File: config.mk
export PLATFORM = ihp-sg13g2
export DESIGN_NAME = ps2_kbd_ctrl_flat
export DESIGN_NICKNAME = d
export VERILOG_FILES = /design/src/rtl/ps2_kbd_ctrl_if.sv /design/src/rtl/ps2_kbd_ctrl.sv /design/src/flat_wrapper.sv
export SDC_FILE = /design/constraint.sdc
export NUM_CORES = 1
export LEC_CHECK = 0
export BUFFER_PORTS_ARGS = -buffer_cell sg13g2_buf_2
export CORE_MARGIN = 20
export CORE_UTILIZATION = 48
export CTS_CLUSTER_SIZE = 5
export DETAILED_ROUTE_END_ITERATION = 6
export PLACE_DENSITY = 0.76
export SYNTH_ARGS = -nofsm -noshare
export SYNTH_HDL_FRONTEND = slang
export SYNTH_SLANG_ARGS = --single-unit
File: constraint.sdc
create_clock -name clk -period 1.2 [get_ports clk]
set_input_delay 0.06 -clock clk [delete_from_list [all_inputs] [get_ports clk]]
set_output_delay 0.06 -clock clk [all_outputs]
set_load 0.005 [all_outputs]
File: src/rtl/ps2_kbd_ctrl_if.sv
// ps2_kbd_ctrl_if
// Groups the handshake between the PS/2 receiver FIFO and the keyboard
// sequencer.
//   fifo_data      head byte of the FIFO, valid while fifo_ready=1
//   fifo_ready     FIFO non-empty
//   fifo_overflow  overflow flag from the receiver
//   fifo_nextdata  pop strobe; the FIFO advances on the clk edge where it is 1
// Modports: master = FIFO side, slave = sequencer side.
interface ps2_kbd_ctrl_if;
  logic [7:0] fifo_data;
  logic       fifo_ready;
  logic       fifo_overflow;
  logic       fifo_nextdata;

  modport master (
    output fifo_data,
    output fifo_ready,
    output fifo_overflow,
    input  fifo_nextdata
  );

  modport slave (
    input  fifo_data,
    input  fifo_ready,
    input  fifo_overflow,
    output fifo_nextdata
  );
endinterface

File: src/rtl/ps2_kbd_ctrl.sv
// ps2_kbd_ctrl
// Pops scan-code bytes from the PS/2 receiver FIFO, decodes the
// make / break (F0) / extended (E0) protocol, tracks the single held key,
// counts distinct presses and drives the seven-segment display information.
// Ports:
//   clk, rst      system clock; asynchronous active-low reset
//   fifo          ps2_kbd_ctrl_if.slave (fifo_data, fifo_ready,
//                 fifo_overflow in; fifo_nextdata out)
//   clr           synchronous clear of key_cnt, ovf_err and decode state
//   key_code      scan code of the held or last key
//   key_ext       held or last key carried an E0 prefix
//   key_valid     a key is currently held
//   key_cnt       distinct key presses, modulo 2^CNT_W
//   seg_en        display enable (same as key_valid)
//   ovf_err       sticky FIFO-overflow indication
// Build option: define KBD_EXT_EN to decode the E0 prefix. Without it E0
// bytes are popped and discarded and key_ext stays 0.
module ps2_kbd_ctrl #(
  parameter int CNT_W = 8
) (
  input  logic             clk,
  input  logic             rst,
  ps2_kbd_ctrl_if.slave    fifo,
  input  logic             clr,
  output logic [7:0]       key_code,
  output logic             key_ext,
  output logic             key_valid,
  output logic [CNT_W-1:0] key_cnt,
  output logic             seg_en,
  output logic             ovf_err
);

  localparam logic       F_IDLE  = 1'b0;
  localparam logic       F_DEC   = 1'b1;
  localparam logic [1:0] P_MAKE  = 2'd0;
  localparam logic [1:0] P_EXT   = 2'd1;
  localparam logic [1:0] P_BREAK = 2'd2;

  localparam logic [7:0] BYTE_E0 = 8'hE0;
  localparam logic [7:0] BYTE_F0 = 8'hF0;

  logic       f_state;
  logic [1:0] p_state;
  logic [1:0] p_next;
  logic [7:0] byte_r;
  logic       make_ev;
  logic       break_ev;
  logic       ev_ext;
  logic       key_match;

  // Pop only from F_IDLE; clr and reset both suppress the strobe so the
  // FIFO never advances while the decoder is being cleared.
  assign fifo.fifo_nextdata = rst && !clr && (f_state == F_IDLE) && fifo.fifo_ready;

  assign seg_en = key_valid;

  // The same match rule identifies a typematic repeat on make and a
  // release of the held key on break.
  assign key_match = key_valid && (byte_r == key_code) && (ev_ext == key_ext);

`ifdef KBD_EXT_EN
  logic ext_pend;
  logic ext_next;

  assign ev_ext = ext_pend;

  // Protocol decode of byte_r; only consumed while the fetch FSM is in F_DEC.
  always_comb begin
    make_ev  = 1'b0;
    break_ev = 1'b0;
    p_next   = p_state;
    ext_next = ext_pend;
    case (p_state)
      P_MAKE: begin
        if (byte_r == BYTE_E0) begin
          p_next   = P_EXT;
          ext_next = 1'b1;
        end else if (byte_r == BYTE_F0) begin
          p_next = P_BREAK;
        end else begin
          make_ev = 1'b1;
        end
      end
      P_EXT: begin
        if (byte_r == BYTE_F0) begin
          p_next = P_BREAK;
        end else if (byte_r != BYTE_E0) begin
          make_ev = 1'b1;
        end
      end
      P_BREAK: break_ev = 1'b1;
      default: p_next = P_MAKE;
    endcase
    if (make_ev || break_ev) begin
      p_next   = P_MAKE;
      ext_next = 1'b0;
    end
  end

  // ext_pend follows the protocol FSM and is dropped by clr and reset.
  always_ff @(posedge clk or negedge rst) begin
    if (!rst) begin
      ext_pend <= 1'b0;
    end else if (clr) begin
      ext_pend <= 1'b0;
    end else if (f_state == F_DEC) begin
      ext_pend <= ext_next;
    end
  end
`else
  assign ev_ext = 1'b0;

  // Protocol decode without extended keys: E0 is swallowed with no state
  // change, so E0 F0 xx behaves exactly like F0 xx.
  always_comb begin
    make_ev  = 1'b0;
    break_ev = 1'b0;
    p_next   = p_state;
    if (byte_r != BYTE_E0) begin
      case (p_state)
        P_MAKE: begin
          if (byte_r == BYTE_F0) begin
            p_next = P_BREAK;
          end else begin
            make_ev = 1'b1;
          end
        end
        P_BREAK: begin
          break_ev = 1'b1;
          p_next   = P_MAKE;
        end
        default: p_next = P_MAKE;
      endcase
    end
  end
`endif

  // Fetch FSM, protocol state and all registered outputs.
  always_ff @(posedge clk or negedge rst) begin
    if (!rst) begin
      f_state   <= F_IDLE;
      p_state   <= P_MAKE;
      byte_r    <= 8'h00;
      key_code  <= 8'h00;
      key_ext   <= 1'b0;
      key_valid <= 1'b0;
      key_cnt   <= '0;
      ovf_err   <= 1'b0;
    end else if (clr) begin
      f_state   <= F_IDLE;
      p_state   <= P_MAKE;
      key_valid <= 1'b0;
      key_cnt   <= '0;
      ovf_err   <= 1'b0;
    end else begin
      if (fifo.fifo_overflow) begin
        ovf_err <= 1'b1;
      end
      case (f_state)
        F_IDLE: begin
          if (fifo.fifo_ready) begin
            byte_r  <= fifo.fifo_data;
            f_state <= F_DEC;
          end
        end
        default: begin
          f_state <= F_IDLE;
          p_state <= p_next;
          if (make_ev && !key_match) begin
            key_code  <= byte_r;
            key_ext   <= ev_ext;
            key_valid <= 1'b1;
            key_cnt   <= key_cnt + CNT_W'(1);
          end
          if (break_ev && key_match) begin
            key_valid <= 1'b0;
          end
        end
      endcase
    end
  end

endmodule

File: src/flat_wrapper.sv
// flat-port wrapper written by rule: the top's interface ports become plain ports
module ps2_kbd_ctrl_flat 
#(
  parameter int CNT_W = 8
)
  (clk, rst, clr, key_code, key_ext, key_valid, key_cnt, seg_en, ovf_err, fifo_fifo_data, fifo_fifo_ready, fifo_fifo_overflow, fifo_fifo_nextdata);
  ps2_kbd_ctrl_if fifo_i ();
  input  logic clk;
  input  logic rst;
  input  logic clr;
  output logic [7:0] key_code;
  output logic key_ext;
  output logic key_valid;
  output logic [CNT_W-1:0] key_cnt;
  output logic seg_en;
  output logic ovf_err;
  input wire logic [$bits(fifo_i.fifo_data)-1:0] fifo_fifo_data;
  input wire logic [$bits(fifo_i.fifo_ready)-1:0] fifo_fifo_ready;
  input wire logic [$bits(fifo_i.fifo_overflow)-1:0] fifo_fifo_overflow;
  output wire logic [$bits(fifo_i.fifo_nextdata)-1:0] fifo_fifo_nextdata;
  assign fifo_i.fifo_data = fifo_fifo_data;
  assign fifo_i.fifo_ready = fifo_fifo_ready;
  assign fifo_i.fifo_overflow = fifo_fifo_overflow;
  assign fifo_fifo_nextdata = fifo_i.fifo_nextdata;
  ps2_kbd_ctrl #(.CNT_W(CNT_W)) u_core (.clk(clk), .rst(rst), .fifo(fifo_i), .clr(clr), .key_code(key_code), .key_ext(key_ext), .key_valid(key_valid), .key_cnt(key_cnt), .seg_en(seg_en), .ovf_err(ovf_err));
endmodule
==> results of run 1 <==
## critical path, stage by stage, from the launching register on
cell and delay (ns):
dfrbpq_1 0.20, buf_1 0.10, nor2b_1 0.05, nand4_1 0.06
nand2_1 0.09, buf_2 0.14, nor4_1 0.22, mux2_1 0.20
## sequential cells by signal, summed over array words and instances (netlist names)
signal            flops
u_core.byte_r         8
u_core.key_cnt        8
u_core.key_code       8
u_core.f_state        1
u_core.key_valid      1
u_core.ovf_err        1
u_core.p_state        1
## metrics by stage
step / power [uW] / worst slack, ns
after global placement: 1860 / 0.0398
after detailed placement: 1870 / 0.000371
after floorplan: 1710 / 0.0540
after global routing: 2290 / -0.0793
after CTS: 2200 / 0.0121
final: 2190 / 0.0289
## area by class of cell
cell class	count	area (um^2)
tie	1	7.26
fill	254	1880
sequential	28	1380
inverter	6	32.7
clock buffer	5	72.6
multi-input combinational	84	1030
timing repair buffer	57	494
## kinds of logic (layout without fill, tap and decap cells)
kind of cell,after synthesis,after routing
compound gates,8,8
xor+xnor,8,8
buf+inv,14,68
flops,28,28
mux,21,21
other cells,1,1
simple gates,47,47
## layer usage
metal   track usage, %  routed length [um]  up-vias
Metal4               0                  40        0
Metal3            7.73                1830       11
Metal1               -                   -      565
Metal2            12.7                2380      433
Metal5               0                   0        -
## how the worst max path moves through the flow
stage                               to  slack, ns
CTS                  u_core.key_cnt[3]       0.01
global placement    u_core.key_code[4]       0.04
floorplan           u_core.key_code[4]       0.05
detailed placement  u_core.key_code[6]     0.0004
finish               u_core.key_cnt[3]       0.03
global route         u_core.key_cnt[4]      -0.08
## timing repair
item / 4_1_cts / 5_1_grt
endpoints found under the setup margin: 6 / 14
pin swaps: 0 / 8
setup buffers: 0 / 3
endpoints found under the hold margin: 0 / 0
resized for setup: 1 / 8
hold buffers: 0 / 0
## synthesized netlist by cell type, drive strengths merged
cell type  number
a21o            1
a21oi           3
a221oi          1
and2            1
and3            1
buf             8
dfrbpq         28
inv             6
mux2           21
nand2           3
nand2b          1
nand3           3
nand3b          1
nand4           2
nor2           14
nor2b           8
nor3            6
nor4            3
o21ai           3
or2             1
or3             3
tielo           1
xnor2           7
xor2            1
## power groups by stage
stage                     clock, uW  combinational [uW]  sequential, uW
after detailed placement          0                 337            1530
final                           330                 338            1520
after CTS                       346                 339            1510
after global routing            375                 379            1540
after global placement            0                 331            1530
after floorplan                   0                 181            1520
==> results.sh, run 1 <==
export IMPL_status="complete, no violations"
export IMPL_rows=18
export IMPL_root_buffer="buf_4"
export IMPL_pwr_share_comb_pct=15.4
export IMPL_end_kind="flop"
export IMPL_worstHoldStart="clr"
export IMPL_antenna_found_initial=0
export IMPL_powerDensity_nw_per_um2=725
export IMPL_yosysTopAreaCell="dfrbpq_1"
export IMPL_dieArea_um2=12600
export IMPL_placed_area_um2=2900
export IMPL_hold_viol_final=0
export IMPL_switching_share_pct=17.5
export IMPL_die_h_um=112
export IMPL_grt_overflow=0
export IMPL_drtAntennaViolNets=0
export IMPL_worst_hold_slack_ns=0.0379
export IMPL_via_count=1009
export IMPL_io_buffers=32
export IMPL_grt_pass1_wl_um=6770
export IMPL_dpl_hpwl_um=3450
export IMPL_power_leakage_uw=0.135
export IMPL_setup_tns_final_ns=0
export IMPL_hold_end="u_core.p_state[1]"
export IMPL_synth_distinct_cells=28
export IMPL_start_util_pct=51.4
export IMPL_finalCoreUtilization_pct=61.7
export IMPL_vdd_ir_drop_max_mv=4.29
export IMPL_synth_compound_area_share_pct=3.24
export IMPL_ys_top_cells_by_area="dfrbpq_1 (54%), mux2_1 (14%), nor2_1 (4.0%)"
export IMPL_p_clk_share_pct=15.1
export IMPL_clock_latency_ns=0.19
export IMPL_drv_fanout=0
export IMPL_grt_start_max_net_pins=9
export IMPL_r2r_start="u_core.byte_r[2]"
export IMPL_tightest_slew_ns=0.217
export IMPL_synth_avg_cell_area_um2=19.8
export IMPL_dp_cells=173
export IMPL_route_detailed_drc=0
export IMPL_fin_crit_ns=1.17
export IMPL_synth_mux_area_share_pct=15.2
export IMPL_pwr_share_seq_pct=69.5
export IMPL_rrSetupSlack_ns=0.03
export IMPL_cts_max_path_buffers=2
export IMPL_max_cap_violations=0
export IMPL_wirelength_um=4260
export IMPL_path_clk_slew_ns=0.05
export IMPL_worstSetupStartpointType="flop"
export IMPL_netlist_area_um2=2520
export IMPL_p_int_uw=1810
export IMPL_hold_class="input pin to flop"
export IMPL_slew_headroom_pct=91.3
export IMPL_num_antenna_cells=0
export IMPL_rsz0062_at_grt="true"
export IMPL_gp_congestion=0.507
export IMPL_vias_per_cell=5.57
export IMPL_first_global_vias=1048
export IMPL_cts_sinks=28
export IMPL_n_tap_cell=0
export IMPL_setup_viol=0
export IMPL_tritoncts="done"
export IMPL_final_cell_mix="buf_2 (35), dfrbpq_1 (22), buf_1 (21)"
export IMPL_cp_data_arrival_time_ns=1.25
export IMPL_synthCells=127
export IMPL_core_um2=4900
export IMPL_crit_type="flop to flop"
export IMPL_wl_per_cell_um=23.5
export IMPL_die_w_um=112
export IMPL_synthDominantCellAreaShare_pct=54.5
export IMPL_fmax_mhz=854
export IMPL_drive_above_1_share_pct=28.7
export IMPL_net_switching_power_uw=383
export IMPL_syn_nets=140
export IMPL_hold_path_depth=2
export IMPL_seq_area_frac_synth_pct=54.5
export IMPL_rr_endpoint="u_core.key_cnt[3]"
export IMPL_yosys_area_share_simple_pct=17.2
export IMPL_track_usage_pct=4.95
export IMPL_crit_fanout=8
export IMPL_h_tree_depth=2
export IMPL_first_pass_iters=4
export IMPL_ys_seq_elements=28
export IMPL_drv_slew=0
export IMPL_instances_no_fill=181
export IMPL_synth_comb_area_leader="simple AND/OR/NAND/NOR gates"
export IMPL_fin_skew_ns=0.00280
export IMPL_ioPinCount=34
export IMPL_cts_buffers=5
export IMPL_finalCritPeriodShare_pct=97.6
export IMPL_dr_first_iter_drc_count=42
export IMPL_startpoint="u_core.byte_r[2]"
export IMPL_yosys_warnings=1
export IMPL_r2r_cells=7
export IMPL_design_area_um2=3020
export IMPL_synthToLayoutAreaGrowth_pct=20.0
export IMPL_nets=196
export IMPL_synth_xor_xnor_area_share_pct=4.61
export IMPL_mostFrequentLayoutCell="buf_2"
export IMPL_cp_required_ns=1.28
Power figures use the tool's default switching activity.
==> run 2, diff against run 1 <==
- GPL_TIMING_DRIVEN: default -> 0
- PLACE_DENSITY: 0.76 -> 0.77
==> run 2 against run 1 <==
Effect of this change: clock skew rose by 0.0023 ns; critical path type unchanged; clock-buffer cell count did not move; the flow now finishes with violations (negative setup slack); largest power group unchanged; die area is the same; sequential share of layout area down 1.9 points; critical endpoint is now u_core.key_code[7]; sequential cell count is the same.
==> results.sh, run 2 (synthesis gave the netlist of run 1 again) <==
export IMPL_status="finished with violations"
export IMPL_violations="negative setup slack"
export IMPL_dr_first_iter_drc_count=64
export IMPL_dpl_hpwl_um=3440
export IMPL_power_leakage_uw=0.131
export IMPL_worst_hold_slack_ns=0.0487
export IMPL_clock_latency_ns=0.20
export IMPL_n_tap_cell=0
export IMPL_dr_wl_metal3_um=1960
export IMPL_multi_input_area_um2=1080
export IMPL_final_cell_mix="buf_2 (37), buf_1 (20), mux2_1 (20), dfrbpq_1 (20), nor2_1 (14)"
export IMPL_hold_viol_final=0
export IMPL_mostFrequentLayoutCell="buf_2"
export IMPL_nets=200
export IMPL_end_kind="flop"
export IMPL_drive_above_1_share_pct=34.6
export IMPL_cts_sinks=28
export IMPL_dieArea_um2=12600
export IMPL_start_util_pct=51.4
export IMPL_reg_top3="u_core.byte_r: 8 flops, u_core.key_cnt: 8 flops, u_core.key_code: 8 flops"
export IMPL_cp_data_arrival_time_ns=1.32
export IMPL_ioPinCount=34
export IMPL_tritoncts="done"
export IMPL_num_antenna_cells=0
export IMPL_slew_headroom_pct=91.7
export IMPL_rows=18
export IMPL_powerDensity_nw_per_um2=703
export IMPL_vias_per_cell=5.95
export IMPL_wl_metal2_um=2790
export IMPL_drv_fanout=0
export IMPL_fmax_mhz=802
export IMPL_first_global_vias=1188
export IMPL_die_w_um=112
export IMPL_vdd_ir_drop_max_mv=4.03
export IMPL_grt_pass1_wl_um=7710
export IMPL_crit_fanout=7
export IMPL_fin_skew_ns=0.00508
export IMPL_cts_max_path_buffers=2
export IMPL_core_um2=4900
export IMPL_cts_buffers=5
export IMPL_grt_overflow=0
export IMPL_finalCoreUtilization_pct=64.6
export IMPL_h_tree_depth=2
export IMPL_worstSetupStartpointType="flop"
export IMPL_finalCritPeriodShare_pct=104
export IMPL_dr_wl_metal4_um=142
export IMPL_die_h_um=112
export IMPL_crit_type="flop to flop"
export IMPL_hold_class="input pin to flop"
export IMPL_track_usage_pct=5.74
export IMPL_drv_slew=0
export IMPL_path_clk_slew_ns=0.05
export IMPL_tightest_slew_ns=0.209
export IMPL_root_buffer="buf_4"
export IMPL_max_cap_violations=0
export IMPL_gp_congestion=0.494
export IMPL_io_buffers=32
export IMPL_antenna_found_initial=0
export IMPL_synthToLayoutAreaGrowth_pct=25.6
export IMPL_seq_area_um2=1390
export IMPL_wl_per_cell_um=26.4
export IMPL_setup_tns_final_ns=-0.289
export IMPL_place_ws_ns=-0.257
export IMPL_fin_crit_ns=1.25
export IMPL_grt_start_max_net_pins=9
export IMPL_via_count=1101
export IMPL_setup_viol=8
export IMPL_drtAntennaViolNets=0
export IMPL_cp_required_ns=1.28
export IMPL_setup_ws_ns=-0.0470
export IMPL_placed_area_um2=2880
export IMPL_first_pass_iters=4
export IMPL_design_area_um2=3160
export IMPL_rsz0062_at_grt="true"
export IMPL_wirelength_um=4890
export IMPL_route_detailed_drc=0
export IMPL_fillers=236
## run 2: cell count changes in the layout (fill, tap and decap cells not counted), moves of 2 or more
| cell | previous run | this run |
|---|---|---|
| buf_2 | 35 | 37 |
| dfrbpq_1 | 22 | 20 |
| nor3_1 | 5 | 1 |
| dfrbpq_2 | 6 | 8 |
| nor3_2 | 1 | 5 |
## run 2: critical path, cell delays in order, from the launching register on
cell and delay (ns):
dfrbpq_2 0.20, xnor2_1 0.09, nand4_1 0.18, nor4_2 0.18
buf_2 0.13, or3_1 0.09, buf_8 0.09, mux2_1 0.16
## run 2: final cells by class
type                            instances  area share (%)
Clock buffer                            5            2.29
Inverter                                6            1.03
Tie cell                                1           0.229
Multi-Input combinational cell         84            34.0
Timing Repair Buffer                   54            16.4
Sequential cell                        28            43.8
Buffer                                  7            2.18
## run 2: report_power, final
group          internal (uW)  total (uW)  switching [uW]
clock                    154         340             186
sequential              1450        1530            78.5
combinational            210         354             143
## run 2: repair_timing
item / 4_1_cts / 5_1_grt
setup buffers: 11 / 1
hold buffers: 0 / 0
endpoints found under the setup margin: 17 / 18
pin swaps: 4 / 5
gates resized for setup: 16 / 11
endpoints found under the hold margin: 0 / 0
## run 2: metal layers
metal | track usage [%] | share of wire, % | vias to the layer above
Metal1 | - | - | 572
Metal2 | 16.3 | 57 | 505
Metal3 | 7.79 | 40 | 24
Metal4 | 0 | 2.9 | 0
Metal5 | 0 | 0 | -
## run 2: metrics by stage
| step | power [uW] | instances |
|---|---|---|
| 2_1_floorplan | 1710 | 127 |
| 3_3_place_gp | 1840 | 159 |
| 3_5_place_dp | 1860 | 169 |
| 4_1_cts | 2230 | 185 |
| 5_1_grt | 2310 | 185 |
| 6_report | 2220 | 185 |
## run 2: final timing paths
path | cells after the start | start | end | slack (ns)
worst max register to register | 7 | u_core.byte_r[4] | u_core.key_code[7] | -0.05
min in group asynchronous | 3 | rst | u_core.byte_r[4] | 0.36
max in group asynchronous | 3 | rst | u_core.key_code[3] | 0.77
worst min register to register | 2 | u_core.ovf_err | u_core.ovf_err | 0.31
worst max-delay path | 7 | u_core.byte_r[4] | u_core.key_code[7] | -0.05
worst min-delay path | 3 | fifo_fifo_overflow | u_core.ovf_err | 0.05
==> run 3, diff against run 2 <==
- BUFFER_PORTS_ARGS: -buffer_cell sg13g2_buf_2 -> default
- CORE_UTILIZATION: 48 -> 49
- DONT_BUFFER_PORTS: default -> 1
- PLACE_DENSITY: 0.77 -> 0.7
- SLEW_MARGIN: default -> 10
==> run 3 against run 2 <==
Effect of this change: the run still ends with negative setup slack unresolved; utilization shrank 2.6 points; die area shrank 1.3%; largest power group unchanged; setup slack gained 0.042 ns; global-route usage shrank 0.53 points; fmax grew 3.5%; clock-buffer cell count is the same; sequential cell count is the same; register-to-register slack gained 0.04 ns; sequential share of layout area grew 2.2 points.
==> results.sh, run 3 (synthesis gave the netlist of run 1 again) <==
export IMPL_synthToLayoutAreaGrowth_pct=19.7
export IMPL_reg_top3="u_core.byte_r: 8 flops, u_core.key_cnt: 8 flops, u_core.key_code: 8 flops"
export IMPL_start_util_pct=51.8
export IMPL_io_buffers=0
export IMPL_rsz0062_at_grt="true"
export IMPL_grt_pass1_wl_um=6940
export IMPL_root_buffer="buf_4"
export IMPL_r2r_cells=7
export IMPL_worstSetupStartpointType="flop"
export IMPL_mostFrequentLayoutCell="mux2_1"
export IMPL_via_count=972
export IMPL_crit_fanout=7
export IMPL_drtAntennaViolNets=0
export IMPL_hold_end="u_core.f_state"
export IMPL_power_leakage_uw=0.137
export IMPL_drive_above_1_share_pct=20.6
export IMPL_wirelength_um=4660
export IMPL_slew_headroom_pct=90.9
export IMPL_num_antenna_cells=0
export IMPL_startpoint="u_core.key_code[2]"
export IMPL_rows=18
export IMPL_cp_required_ns=1.29
export IMPL_cts_buffers=5
export IMPL_ioPinCount=34
export IMPL_dr_first_iter_drc_count=39
export IMPL_vias_per_cell=6.08
export IMPL_setup_tns_final_ns=-0.0147
export IMPL_max_cap_violations=0
export IMPL_n_tap_cell=0
export IMPL_worstHoldStart="clr"
export IMPL_cts_sinks=28
export IMPL_hold_viol_final=0
export IMPL_final_cell_mix="mux2_1 (20), dfrbpq_1 (19), buf_1 (17)"
export IMPL_grt_overflow=0
export IMPL_hold_class="input pin to flop"
export IMPL_fillers=237
export IMPL_wl_per_cell_um=29.2
export IMPL_gp_congestion=0.494
export IMPL_vdd_ir_drop_max_mv=3.27
export IMPL_clock_latency_ns=0.20
export IMPL_rrSetupSlack_ns=-0.005
export IMPL_first_pass_iters=4
export IMPL_h_tree_depth=2
export IMPL_rr_endpoint="u_core.key_code[4]"
export IMPL_r2r_start="u_core.key_code[2]"
export IMPL_finalCritPeriodShare_pct=100
export IMPL_cp_data_arrival_time_ns=1.29
export IMPL_grt_start_max_net_pins=29
export IMPL_design_area_um2=3020
export IMPL_dpl_hpwl_um=3150
export IMPL_instances_no_fill=160
export IMPL_hold_path_depth=2
export IMPL_tightest_slew_ns=0.227
export IMPL_setup_viol=5
export IMPL_finalCoreUtilization_pct=62.0
export IMPL_first_global_vias=979
export IMPL_route_detailed_drc=0
export IMPL_powerDensity_nw_per_um2=716
export IMPL_nets=175
export IMPL_antenna_found_initial=0
export IMPL_dp_cells=132
export IMPL_core_um2=4870
export IMPL_fin_skew_ns=0.00271
export IMPL_fmax_mhz=830
export IMPL_dieArea_um2=12500
export IMPL_setup_ws_ns=-0.00527
export IMPL_status="finished with violations"
export IMPL_placed_area_um2=2550
export IMPL_track_usage_pct=5.21
export IMPL_fin_crit_ns=1.21
export IMPL_place_ws_ns=-0.232
export IMPL_drv_slew=0
export IMPL_die_h_um=112
export IMPL_die_w_um=112
export IMPL_crit_type="flop to flop"
export IMPL_tritoncts="done"
export IMPL_violations="negative setup slack"
export IMPL_path_clk_slew_ns=0.05
export IMPL_drv_fanout=0
export IMPL_cts_max_path_buffers=2
export IMPL_end_kind="flop"
[run 3: cell count changes in the layout (fill, tap and decap cells not counted)]
cell           change
dfrbpq_1           -1
dfrbpq_2           +1
buf_1              -3
buf_2             -32
dlygate4sd3_1     +10
[run 3: worst max path at each step]
stage | to | slack (ns) | cells past startpoint
finish | u_core.key_code[4] | -0.005 | 7
detailed placement | u_core.key_cnt[5] | -0.23 | 7
global route | u_core.key_code[0] | -0.1 | 7
CTS | u_core.key_cnt[5] | -0.03 | 8
floorplan | u_core.key_code[4] | 0.05 | 6
global placement | u_core.key_code[2] | -0.10 | 6
[run 3: timing repair]
| item | CTS | global route |
|---|---|---|
| resized for setup | 14 | 14 |
| endpoints found under the setup margin | 16 | 18 |
| hold buffers | 9 | 1 |
| pin swaps | 3 | 5 |
| setup buffers | 6 | 3 |
| endpoints found under the hold margin | 36 | 1 |
[run 3: routing by layer]
layer / GRT usage (%) / wire [um] / vias to the layer above
Metal5: 0 / 0 / -
Metal2: 14.0 / 2570 / 437
Metal1: - / - / 519
Metal3: 7.68 / 1980 / 16
Metal4: 0 / 115 / 0
[run 3: cell type report]
| cell class | count | area, um^2 | share of cell area (%) |
|---|---|---|---|
| inverters | 6 | 32.7 | 1.08 |
| clock buffers | 5 | 72.6 | 2.41 |
| repair buffers | 29 | 370 | 12.3 |
| multi-input cells | 84 | 1080 | 35.7 |
| plain buffers | 7 | 68.9 | 2.29 |
| flip-flops and latches | 28 | 1390 | 46.0 |
| tie cells | 1 | 7.26 | 0.241 |
[run 3: metrics by stage]
stage,power (uW),hold slack (ns)
floorplan,1710,0.157
global placement,1760,0.177
detailed placement,1770,0.174
CTS,2150,0.00721
global route,2250,0.0191
finish,2160,0.0235
[run 3: power by group]
group	switching (uW)	internal [uW]	total, uW
Combinational	97.6	165	263
Sequential	99.7	1450	1550
Clock	190	154	345
Total	387	1770	2160
[run 3: worst max-delay path: stages (launching register included)]
cell and delay (ns):
dfrbpq_2 0.21, xnor2_1 0.10, nand4_1 0.18, nor4_2 0.16
buf_2 0.12, or3_1 0.09, buf_8 0.09, mux2_1 0.15
